### config.mk
export PLATFORM = asap7
export DESIGN_NAME = addsub_pipe
export DESIGN_NICKNAME = d
export VERILOG_FILES = /design/src/rtl/addsub_pkg.sv /design/src/rtl/addsub_slice.sv /design/src/rtl/addsub_pipe.sv
export SDC_FILE = /design/constraint.sdc
export NUM_CORES = 1
export LEC_CHECK = 0
export BUFFER_PORTS_ARGS = -buffer_cell BUFx2_ASAP7_75t_R
export CAP_MARGIN = 20
export CORE_ASPECT_RATIO = 0.6
export CORE_MARGIN = 0.5
export CORE_UTILIZATION = 35
export CORNER = WC
export CTS_BUF_LIST = BUFx8_ASAP7_75t_R
export CTS_CLUSTER_SIZE = 16
export DETAILED_ROUTE_END_ITERATION = 8
export PLACE_DENSITY = 0.63
export SKIP_CTS_REPAIR_TIMING = 1
export SYNTH_ARGS = -nofsm -noshare
export SYNTH_HDL_FRONTEND = slang
export SYNTH_SLANG_ARGS = --single-unit
export TNS_END_PERCENT = 20
### constraint.sdc
# times in ps, capacitances in fF
create_clock -name m_clock -period 2110 [get_ports m_clock]
set_input_delay 527.5 -clock m_clock [delete_from_list [all_inputs] [get_ports m_clock]]
set_output_delay 527.5 -clock m_clock [all_outputs]
set_load 2 [all_outputs]
### src/rtl/addsub_pkg.sv
// Shared encodings and helpers for the pipelined adder/subtractor.
package addsub_pkg;

   typedef enum logic [1:0] {
      OP_ADD = 2'b00,
      OP_ADC = 2'b01,
      OP_SUB = 2'b10,
      OP_SBB = 2'b11
   } op_t;

   typedef struct packed {
      logic n;
      logic z;
      logic c;
      logic v;
   } flags_t;

   // Carry into bit 0: subtraction is a + ~b + 1, and SBB uses the inverted borrow.
   function automatic logic carry_in0(input op_t op, input logic cin);
      case (op)
         OP_ADD:  return 1'b0;
         OP_ADC:  return cin;
         OP_SUB:  return 1'b1;
         default: return ~cin;
      endcase
   endfunction

   function automatic logic signed_ov(input logic a_msb, input logic b_msb, input logic s_msb);
      return (a_msb == b_msb) && (s_msb != a_msb);
   endfunction

endpackage

### src/rtl/addsub_slice.sv
// One CHUNK-bit combinational adder slice with carry-out and slice-zero detect.
module addsub_slice #(
   parameter int CHUNK = 8
) (
   input  logic [CHUNK-1:0] a_i,
   input  logic [CHUNK-1:0] b_i,
   input  logic             ci_i,
   output logic [CHUNK-1:0] s_o,
   output logic             co_o,
   output logic             z_o
);

   logic [CHUNK:0] sum;

   assign sum  = {1'b0, a_i} + {1'b0, b_i} + {{CHUNK{1'b0}}, ci_i};
   assign s_o  = sum[CHUNK-1:0];
   assign co_o = sum[CHUNK];
   assign z_o  = ~|sum[CHUNK-1:0];

endmodule

### src/rtl/addsub_pipe.sv
// Pipelined WIDTH-bit adder/subtractor, one CHUNK-bit slice per stage, with a
// single global advance so the whole pipe stalls together under backpressure.
module addsub_pipe
   import addsub_pkg::*;
#(
   parameter int WIDTH = 32,
   parameter int CHUNK = 8
) (
   input  logic             m_clock,
   input  logic             p_reset,
   input  logic             in_valid,
   output logic             in_ready,
   input  logic [1:0]       op,
   input  logic [WIDTH-1:0] a,
   input  logic [WIDTH-1:0] b,
   input  logic             cin,
   output logic             out_valid,
   input  logic             out_ready,
   output logic [WIDTH-1:0] out,
   output logic             cout,
   output logic             ov,
   output logic             zero,
   output logic             neg
);

   localparam int STAGES = WIDTH / CHUNK;

   logic             adv;
   logic [WIDTH-1:0] b_eff;
   logic             c0;
   logic             ov_q;
   flags_t           flags;

   assign adv      = ~out_valid | out_ready;
   assign in_ready = adv;
   assign b_eff    = op[1] ? ~b : b;
   assign c0       = carry_in0(op_t'(op), cin);

   for (genvar k = 0; k < STAGES; k++) begin : g_stage
      localparam int REM = WIDTH - (k + 1) * CHUNK;

      logic [WIDTH-1:0] a_in, a_d, a_q;
      logic [CHUNK-1:0] b_sl, s_w;
      logic             c_in, z_in, v_in, co_w, z_w;
      logic             c_q, z_q, vld_q;

      if (k == 0) begin : g_head
         assign a_in = a;
         assign b_sl = b_eff[CHUNK-1:0];
         assign c_in = c0;
         assign z_in = 1'b1;
         assign v_in = in_valid;
      end else begin : g_body
         assign a_in = g_stage[k-1].a_q;
         assign b_sl = g_stage[k-1].g_rem.b_q[CHUNK-1:0];
         assign c_in = g_stage[k-1].c_q;
         assign z_in = g_stage[k-1].z_q;
         assign v_in = g_stage[k-1].vld_q;
      end

      // The a word carries finished low slices and still-untouched high slices of a.
      addsub_slice #(.CHUNK(CHUNK)) u_slice (
         .a_i  (a_in[k*CHUNK +: CHUNK]),
         .b_i  (b_sl),
         .ci_i (c_in),
         .s_o  (s_w),
         .co_o (co_w),
         .z_o  (z_w)
      );

      always_comb begin
         a_d                   = a_in;
         a_d[k*CHUNK +: CHUNK] = s_w;
      end

      always_ff @(posedge m_clock or negedge p_reset) begin
         if (!p_reset) begin
            vld_q <= 1'b0;
            a_q   <= '0;
            c_q   <= 1'b0;
            z_q   <= 1'b0;
         end else if (adv) begin
            vld_q <= v_in;
            a_q   <= a_d;
            c_q   <= co_w;
            z_q   <= z_in & z_w;
         end
      end

      // Only the b' slices not yet consumed travel on; the register narrows each stage.
      if (REM > 0) begin : g_rem
         logic [REM-1:0] b_d, b_q;

         if (k == 0) begin : g_src
            assign b_d = b_eff[WIDTH-1:CHUNK];
         end else begin : g_src
            assign b_d = g_stage[k-1].g_rem.b_q[REM+CHUNK-1:CHUNK];
         end

         always_ff @(posedge m_clock or negedge p_reset) begin
            if (!p_reset)  b_q <= '0;
            else if (adv)  b_q <= b_d;
         end
      end
   end

   always_ff @(posedge m_clock or negedge p_reset) begin
      if (!p_reset) begin
         ov_q <= 1'b0;
      end else if (adv) begin
         ov_q <= signed_ov(g_stage[STAGES-1].a_in[WIDTH-1],
                           g_stage[STAGES-1].b_sl[CHUNK-1],
                           g_stage[STAGES-1].s_w[CHUNK-1]);
      end
   end

   assign flags.n = g_stage[STAGES-1].a_q[WIDTH-1];
   assign flags.z = g_stage[STAGES-1].z_q;
   assign flags.c = g_stage[STAGES-1].c_q;
   assign flags.v = ov_q;

   assign out_valid = g_stage[STAGES-1].vld_q;
   assign out       = g_stage[STAGES-1].a_q;
   assign cout      = flags.c;
   assign ov        = flags.v;
   assign zero      = flags.z;
   assign neg       = flags.n;

endmodule

==> results.json, run 1 <==
{
  "cp_max_fo": 45,
  "slew_headroom_pct": 16.5,
  "fmax_mhz": 735,
  "min_path_type": "reg2reg",
  "hold_viol": 0,
  "maxSlewViolCount": 0,
  "via_count": 8551,
  "io_buffers": 108,
  "setup_tns_ps": 0,
  "timing.final.crit_share_pct": 64.5,
  "cts_tree": "done",
  "die_area_um2": 446,
  "hold_slack_ps": 74.3,
  "io_pins": 109,
  "crit_buf_inv": 3,
  "cp_top_family": "buffers and inverters",
  "rsz0062_at_grt": "false",
  "hpwlAfterDp_um": 1830,
  "dp_cells": 1280,
  "min-delay-start": "g_stage[1].g_rem.b_q[15]",
  "worstSetupStartpointType": "input port",
  "worstSetupPathType": "in2out",
  "clock_latency_ps": 97,
  "antenna_left": 0,
  "viasPerCell": 6.52,
  "critPathMaxStageDelay_ps": 112,
  "worst_pin_slew_ps": 267,
  "cp.required_ps": 1583,
  "reg2reg_from": "out_valid",
  "die_y_um": 16.6,
  "final-setup-viol-count": 0,
  "clock_sinks": 189,
  "min_path_cells": 1,
  "r2r_setup_slack_ps": 1375,
  "path_cells": "BUFx2, NOR2x1, INVx4, BUFx2",
  "fp-row-count": 57,
  "pwr_density_cell_nw_per_um2": 2460,
  "die_w_um": 26.9,
  "clk_path_buf_depth": 2,
  "cts_buffers": 17,
  "drt_iter0_drc": 327,
  "htreeDepth": 4,
  "worst_path_max_delay_cell": "INVx4",
  "maxCapViolCount": 0,
  "ys_ff_latch": 189,
  "gp_congestion": 0.531,
  "fin_skew_ps": 7.70,
  "status": "completed",
  "grt_pass1_wl_um": 4020,
  "root_buffer": "BUFx8",
  "core_area_um2": 398,
  "ys_warn_count": 1,
  "gr-total-overflow": 0,
  "yosysUniqueCellTypes": 31,
  "cp_common_cell": "BUFx2",
  "clk_pin_slew_ps": 29,
  "drt-total-wl_um": 2540,
  "cellLeakagePower_nw": 1380,
  "drive_gt1_share_pct": 33.9,
  "period_needed_ps": 1361,
  "worstPathArrival_ps": 834,
  "ys.flop_type": "DFFASRHQNx1",
  "drc": 0,
  "async_flop_share_pct": 100,
  "post-route-util_pct": 41.2,
  "track_usage_pct": 7.03,
  "start_util_pct": 35.5,
  "avgRoutedWirePerCell_um": 1.94,
  "timing.rr.end": "g_stage[1].g_rem.b_q[3]",
  "n_antenna_cell": 0,
  "first_pass_iters": 4,
  "syn-cell-area_um2": 141,
  "syn_inst": 886,
  "finalNonFillerCells": 1312,
  "whs_endpoint": "g_stage[2].g_rem.b_q[7]",
  "grt_pass1_vias": 7547,
  "final_cell_mix": "DFFASRHQNx1 (189), TIEHIx1 (189), BUFx2 (109)",
  "grt_max_degree": 102,
  "nets": 1238,
  "end_kind": "output pin",
  "syn2layout_area_growth_pct": 16.0,
  "r2r_cells": 5,
  "vdd_drop_max_v": 0.000665,
  "synth-seq-area-share_pct": 50.7,
  "syn_area_per_cell_um2": 0.160
}
synthesized netlist by cell type, types with 3 or more instances:
| cell | instances | area (um2) |
|---|---|---|
| AND2x2 | 84 | 7.35 |
| AND3x1 | 6 | 0.525 |
| AO21x1 | 68 | 5.95 |
| AO221x1 | 9 | 1.31 |
| AO22x1 | 3 | 0.394 |
| AO32x1 | 5 | 0.583 |
| AOI21x1 | 74 | 8.63 |
| BUFx2 | 48 | 3.50 |
| BUFx3 | 5 | 0.437 |
| DFFASRHQNx1 | 189 | 71.6 |
| FAx1 | 11 | 2.25 |
| INVx1 | 73 | 3.19 |
| MAJx2 | 25 | 3.28 |
| NAND2x1 | 54 | 4.72 |
| NOR2x1 | 67 | 5.86 |
| OA211x2 | 3 | 0.350 |
| OA21x2 | 54 | 5.51 |
| OA22x2 | 3 | 0.437 |
| OAI21x1 | 4 | 0.467 |
| OR2x2 | 5 | 0.437 |
| OR3x1 | 7 | 0.612 |
| OR4x1 | 6 | 0.612 |
| XNOR2x1 | 4 | 0.700 |
| XNOR2x2 | 35 | 5.61 |
| XOR2x2 | 38 | 6.09 |
logic make-up after synthesis:
| kind of cell | count (synthesis) | synth area share [%] |
|---|---|---|
| adder cells (fa/ha/maj) | 36 | 3.91 |
| buffers and inverters | 126 | 5.04 |
| XOR/XNOR | 77 | 8.78 |
| other | 1 | 0.0309 |
| AND/OR/NAND/NOR | 231 | 14.4 |
| flip-flops | 189 | 50.7 |
| AO/OA/AOI/OAI | 226 | 17.1 |
registers in the layout, indices dropped and copies added (netlist names):
signal / count
ov: 1
g_stage.a_q: 96
g_stage.g_rem.b_q: 48
zero: 1
g_stage.vld_q: 3
g_stage.c_q: 3
out: 32
cout: 1
g_stage.z_q: 3
out_valid: 1
area by class of cell:
type | instances | area, um2
Fill cell | 2014 | 234
Sequential cell | 189 | 71.6
Multi-Input combinational cell | 570 | 62.5
Timing Repair Buffer | 116 | 8.79
Tie cell | 189 | 8.27
Tap cell | 143 | 4.17
Inverter | 73 | 3.24
Clock buffer | 18 | 3.15
Clock inverter | 14 | 2.16
where the power goes:
part           switching (mW)  internal [mW]
Clock                  0.0314         0.0256
Sequential             0.0303          0.136
Combinational          0.0837         0.0950
how the worst max path moves through the flow:
stage / startpoint / endpoint / slack [ps] / cells past startpoint
global placement: out_ready / in_ready / 753 / 4
finish: out_ready / in_ready / 749 / 4
CTS: out_ready / in_ready / 749 / 4
detailed placement: out_ready / in_ready / 748 / 4
floorplan: out_ready / in_ready / 891 / 4
global route: out_ready / in_ready / 733 / 4
routing by layer:
metal / part of all wire [%] / routed length, um / GRT usage [%]
M2: 50 / 1260 / 20.9
M3: 40 / 1010 / 10.6
M4: 8.6 / 218 / 2.63
M5: 1.8 / 45 / 1.23
M6: 0 / 0 / 0
M7: 0 / 0 / 0
metrics by stage:
stage	setup WS, ps	area [um2]	power [mW]
4_1_cts	749	164	0.405
2_1_floorplan	891	150	0.316
5_1_grt	733	164	0.419
6_report	749	164	0.403
3_3_place_gp	753	159	0.347
3_5_place_dp	748	159	0.349
Note: power is estimated with default switching activity, not from simulation.
==> inputs of run 2 (changes only) <==
Settings changed: ABC_AREA set to 1.
Clock period 2110 ps to 1300 ps, I/O delays scaled along.
==> run 2 against run 1 <==
Die area up 1.5%; combinational power up 74%; clock power up 63%; global-route usage increased by 0.16 points; hold slack got worse by 2.5 ps; via count is 3.2% higher.
==> results.json, run 2 <==
{
  "status": "completed",
  "p_sw_mw": 0.256,
  "nets": 1304,
  "final-setup-viol-count": 0,
  "p_comb_share_pct": 46.7,
  "sw_frac_of_total_pct": 38.1,
  "pwr_density_cell_nw_per_um2": 4050,
  "ys_warn_count": 1,
  "syn-cell-area_um2": 144,
  "drive_gt1_share_pct": 22.4,
  "die_area_um2": 453,
  "drt-total-wl_um": 2600,
  "period_needed_ps": 930,
  "timing.final.crit_share_pct": 71.5,
  "final_cell_mix": "DFFASRHQNx1 (189), TIEHIx1 (189), AO21x1 (131)",
  "clock_latency_ps": 95,
  "viasPerCell": 6.40,
  "rsz0062_at_grt": "false",
  "drt_iter0_drc": 224,
  "async_flop_share_pct": 100,
  "syn_area_per_cell_um2": 0.151,
  "post-route-util_pct": 41.3,
  "vdd_drop_max_v": 0.00108,
  "dp_cells": 1346,
  "worstSetupPathType": "in2out",
  "antenna_left": 0,
  "cp_max_fo": 30,
  "first_pass_iters": 4,
  "grt_pass1_vias": 8056,
  "synth-seq-area-share_pct": 49.9,
  "p_int_mw": 0.414,
  "worst_pin_slew_ps": 275,
  "power_frac_seq_pct": 39.4,
  "yosysUniqueCellTypes": 31,
  "cts_buffers": 17,
  "p_clk_share_pct": 13.9,
  "nFillCells": 2051,
  "worstSetupStartpointType": "input port",
  "grt_pass1_wl_um": 4170,
  "ys_ff_latch": 189,
  "end_kind": "output pin",
  "cellLeakagePower_nw": 1390,
  "synth_common_cells": "DFFASRHQNx1 (189), AO21x1 (131), NOR2x1 (130)",
  "fin_skew_ps": 7.26,
  "die_y_um": 16.7,
  "gp_congestion": 0.553,
  "fmax_mhz": 1080,
  "avgRoutedWirePerCell_um": 1.89,
  "placedInstanceArea_um2": 161,
  "htreeDepth": 4,
  "drc": 0,
  "fp-row-count": 57,
  "clock_sinks": 189,
  "io_buffers": 108,
  "synth.area.top_cells": "DFFASRHQNx1 (50%), AO21x1 (8.0%), NOR2x1 (7.9%), XOR2x2 (5.9%), OAI21x1 (5.0%)",
  "syn_inst": 948,
  "yosysMostFrequentCell": "DFFASRHQNx1",
  "maxCapViolCount": 0,
  "track_usage_pct": 7.20,
  "clk_path_buf_depth": 2,
  "grt_max_degree": 77,
  "setup_tns_ps": 0,
  "finalNonFillerCells": 1378,
  "top_register": "g_stage.a_q",
  "cts_tree": "done",
  "worstPathArrival_ps": 605,
  "clk_pin_slew_ps": 30,
  "gr-total-overflow": 0,
  "via_count": 8821,
  "maxSlewViolCount": 0,
  "cp.required_ps": 975,
  "ys.flop_type": "DFFASRHQNx1",
  "io_pins": 109,
  "synth_area_leader_cell": "DFFASRHQNx1",
  "die_w_um": 27.1,
  "min_path_type": "reg2reg",
  "largest_reg_flops": 96,
  "syn2layout_area_growth_pct": 15.6,
  "root_buffer": "BUFx8",
  "core_area_um2": 401,
  "hold_viol": 0,
  "slew_headroom_pct": 14.0,
  "n_antenna_cell": 0,
  "hpwlAfterDp_um": 1870,
  "fin_area_um2": 166,
  "synth_top_area_share_pct": 49.9,
  "start_util_pct": 35.8
}
-- run 2: cell count changes in the layout (fill, tap and decap cells not counted), moves of 43 or more --
| cell | change |
|---|---|
| AO21x1 | +63 |
| NOR2x1 | +63 |
| OAI21x1 | +57 |
| OA21x2 | -50 |
| OR3x1 | +44 |
| AND2x2 | -43 |
-- run 2: area by class of cell --
cell class	instances	area (um2)	share of cell area, %
inverters	108	4.80	2.89
clock buffers	20	3.50	2.11
clock inverters	12	1.44	0.870
well taps	143	4.17	2.51
flip-flops and latches	189	71.6	43.2
multi-input cells	599	63.1	38.0
tie cells	189	8.27	4.98
repair buffers	118	8.95	5.40
-- run 2: per-stage QoR --
stage	setup slack, ps	power, mW	hold WS (ps)
6_report	370	0.671	71.8
4_1_cts	378	0.675	74.4
5_1_grt	360	0.700	77.2
3_3_place_gp	339	0.580	79.6
3_5_place_dp	342	0.583	79.8
2_1_floorplan	403	0.528	76.8
-- run 2: worst paths after layout --
check | from | end | slack, ps | cells past startpoint
worst max-delay path | out_ready | in_ready | 370 | 4
min in group asynchronous | p_reset | out[29] | 245 | 1
max in group asynchronous | p_reset | g_stage[0].a_q[22] | 839 | 2
worst min-delay path | g_stage[2].vld_q | out_valid | 72 | 1
worst max register to register | g_stage[0].c_q | g_stage[1].z_q | 662 | 12
worst min register to register | g_stage[2].vld_q | out_valid | 72 | 1
-- run 2: power groups by stage --
| stage | Sequential [mW] | Clock (mW) | Combinational [mW] |
|---|---|---|---|
| after floorplan | 0.260 | 0 | 0.267 |
| after global placement | 0.268 | 0 | 0.312 |
| after detailed placement | 0.268 | 0 | 0.315 |
| after CTS | 0.265 | 0.0951 | 0.315 |
| after global routing | 0.269 | 0.0994 | 0.332 |
| final | 0.265 | 0.0932 | 0.314 |
-- run 2: logic make-up (layout without fill, tap and decap cells) --
| kind of cell | count (synthesis) | count (layout) | share of synthesized area, % |
|---|---|---|---|
| compound gates | 245 | 245 | 17.4 |
| xor+xnor | 71 | 71 | 7.98 |
| fa+ha+maj | 11 | 11 | 1.56 |
| buf+inv | 159 | 258 | 6.07 |
| flops | 189 | 189 | 49.9 |
| other cells | 1 | 189 | 0.0305 |
| simple gates | 272 | 272 | 17.0 |
-- run 2: per-layer routing --
| layer | wire (um) | vias to the layer above | track usage [%] |
|---|---|---|---|
| M1 | - | 3353 | - |
| M2 | 1220 | 4976 | 20.1 |
| M3 | 1130 | 406 | 12.1 |
| M4 | 199 | 86 | 2.14 |
| M5 | 53 | 0 | 1.56 |
| M6 | 0 | 0 | 0 |
| M7 | 0 | - | 0 |
-- run 2: critical path, stage by stage --
cell,delay [ps]
BUFx2,76
NOR2x1,61
INVx4,63
BUFx2,61
==> inputs of run 3 (changes only) <==
Clock period 1300 ps to 870 ps, I/O delays scaled along.
==> run 3 against run 2 <==
Setup slack worse by 150 ps; hold slack improved by 3.7 ps; die area stayed put; global-route usage grew 0.090 points; cell count barely moved; largest cell class unchanged; first-iteration DRC count is 30% higher.
==> results.json, run 3 (same netlist as run 2, synthesis figures left out) <==
{
  "end_kind": "flop",
  "die_area_um2": 453,
  "viasPerCell": 6.42,
  "hold_viol": 0,
  "pwr_density_cell_nw_per_um2": 6000,
  "syn2layout_area_growth_pct": 16.3,
  "drc": 0,
  "cts_buffers": 17,
  "rsz0062_at_grt": "false",
  "track_usage_pct": 7.29,
  "die_y_um": 16.7,
  "maxCapViolCount": 0,
  "dp_cells": 1347,
  "drive_gt1_share_pct": 22.4,
  "worstPathArrival_ps": 709,
  "clk_pin_slew_ps": 31,
  "worstSetupPathType": "in2reg",
  "period_needed_ps": 647,
  "cts_tree": "done",
  "timing.final.crit_share_pct": 74.3,
  "cp-startpoint": "op[1]",
  "grt_max_degree": 92,
  "worstSetupEndpoint": "g_stage[0].a_q[6]",
  "antenna_left": 0,
  "worst_pin_slew_ps": 226,
  "min_path_type": "reg2reg",
  "gr-total-overflow": 0,
  "htreeDepth": 4,
  "critPathMaxStageDelay_ps": 97,
  "hpwlAfterDp_um": 1880,
  "maxSlewViolCount": 0,
  "path_cells": "BUFx2, BUFx3, XOR2x2, FAx1, INVx1, NAND3x1, OAI21x1, AOI21x1, XOR2x1, AO21x2",
  "wl_m3_um": 1160,
  "reg2reg_from": "g_stage[0].c_q",
  "status": "completed",
  "worstSetupStartpointType": "input port",
  "final-setup-viol-count": 0,
  "wl_m4_um": 181,
  "cp.required_ps": 932,
  "first_pass_iters": 4,
  "setup_tns_ps": 0,
  "avgRoutedWirePerCell_um": 1.90,
  "fp-row-count": 57,
  "clk_path_buf_depth": 2,
  "root_buffer": "BUFx8",
  "hold_slack_ps": 75.5,
  "core_area_um2": 401,
  "via_count": 8857,
  "slew_headroom_pct": 29.5,
  "top_register": "g_stage.a_q",
  "cellLeakagePower_nw": 1390,
  "r2r_cells": 12,
  "nets": 1305,
  "m2_length_um": 1230,
  "clock_latency_ps": 96,
  "timing.rr.end": "g_stage[1].z_q",
  "drt_iter0_drc": 292,
  "gp_congestion": 0.545,
  "finalNonFillerCells": 1379,
  "io_pins": 109,
  "grt_pass1_vias": 8264,
  "vdd_drop_max_v": 0.00193,
  "fin_skew_ps": 7.01,
  "fmax_mhz": 1550,
  "cp_max_fo": 36,
  "n_antenna_cell": 0,
  "grt_pass1_wl_um": 4250,
  "start_util_pct": 35.8,
  "worst_path_max_delay_cell": "BUFx3",
  "io_buffers": 108,
  "die_w_um": 27.1,
  "largest_reg_flops": 96,
  "drt-total-wl_um": 2620,
  "r2r_setup_slack_ps": 225,
  "clock_sinks": 189,
  "final_cell_mix": "DFFASRHQNx1 (189), TIEHIx1 (189), AO21x1 (131)"
}
[run 3: stage by stage]
stage / setup slack (ps) / instance area, um2 / power, mW / util (%)
3_5_place_dp: 122 / 161 / 0.867 / 40.1
5_1_grt: 196 / 167 / 1.04 / 41.6
4_1_cts: 222 / 167 / 1.01 / 41.6
3_3_place_gp: 132 / 161 / 0.860 / 40.1
6_report: 223 / 167 / 1.00 / 41.6
2_1_floorplan: 80.6 / 152 / 0.788 / -
[run 3: worst min path at each step]
stage | endpoint | slack, ps | from | depth (start not counted)
global placement | out_valid | 78 | g_stage[2].vld_q | 1
finish | g_stage[1].a_q[7] | 75 | g_stage[0].a_q[7] | 1
floorplan | out_valid | 77 | g_stage[2].vld_q | 1
CTS | g_stage[2].a_q[6] | 76 | g_stage[1].a_q[6] | 1
global route | g_stage[2].a_q[3] | 80 | g_stage[1].a_q[3] | 1
detailed placement | out_valid | 81 | g_stage[2].vld_q | 1
[run 3: critical path, delay by kind of cell]
family	cells	cell delay (ps)
and+or+nand+nor	1	49
buffers and inverters	3	166
AOI/OAI and AO/OA	3	97
xor gates and xnor gates	2	119
adders and majority gates	1	54
[run 3: final cells by class]
cell class	count	area, um2
fill	2046	235
sequential	189	71.6
multi-input combinational	599	63.1
timing repair buffer	119	9.11
tie	189	8.27
inverter	108	4.80
tap	143	4.17
clock buffer	17	2.97
clock inverter	15	2.78
[run 3: power by group]
part	total [mW]	internal [mW]	switching, mW
Sequential	0.394	0.327	0.0670
Combinational	0.465	0.225	0.238
Clock	0.141	0.0609	0.0805
Total	1.00	0.613	0.386
[run 3: routing by layer]
metal  vias up  share of wire (%)  track usage, %
M1        3356                  -               -
M2        5035                 47            19.7
M3         391                 44            12.7
M4          75                6.9            2.53
M5           0                2.0            1.35
M6           0                  0               0
M7           -                  0               0
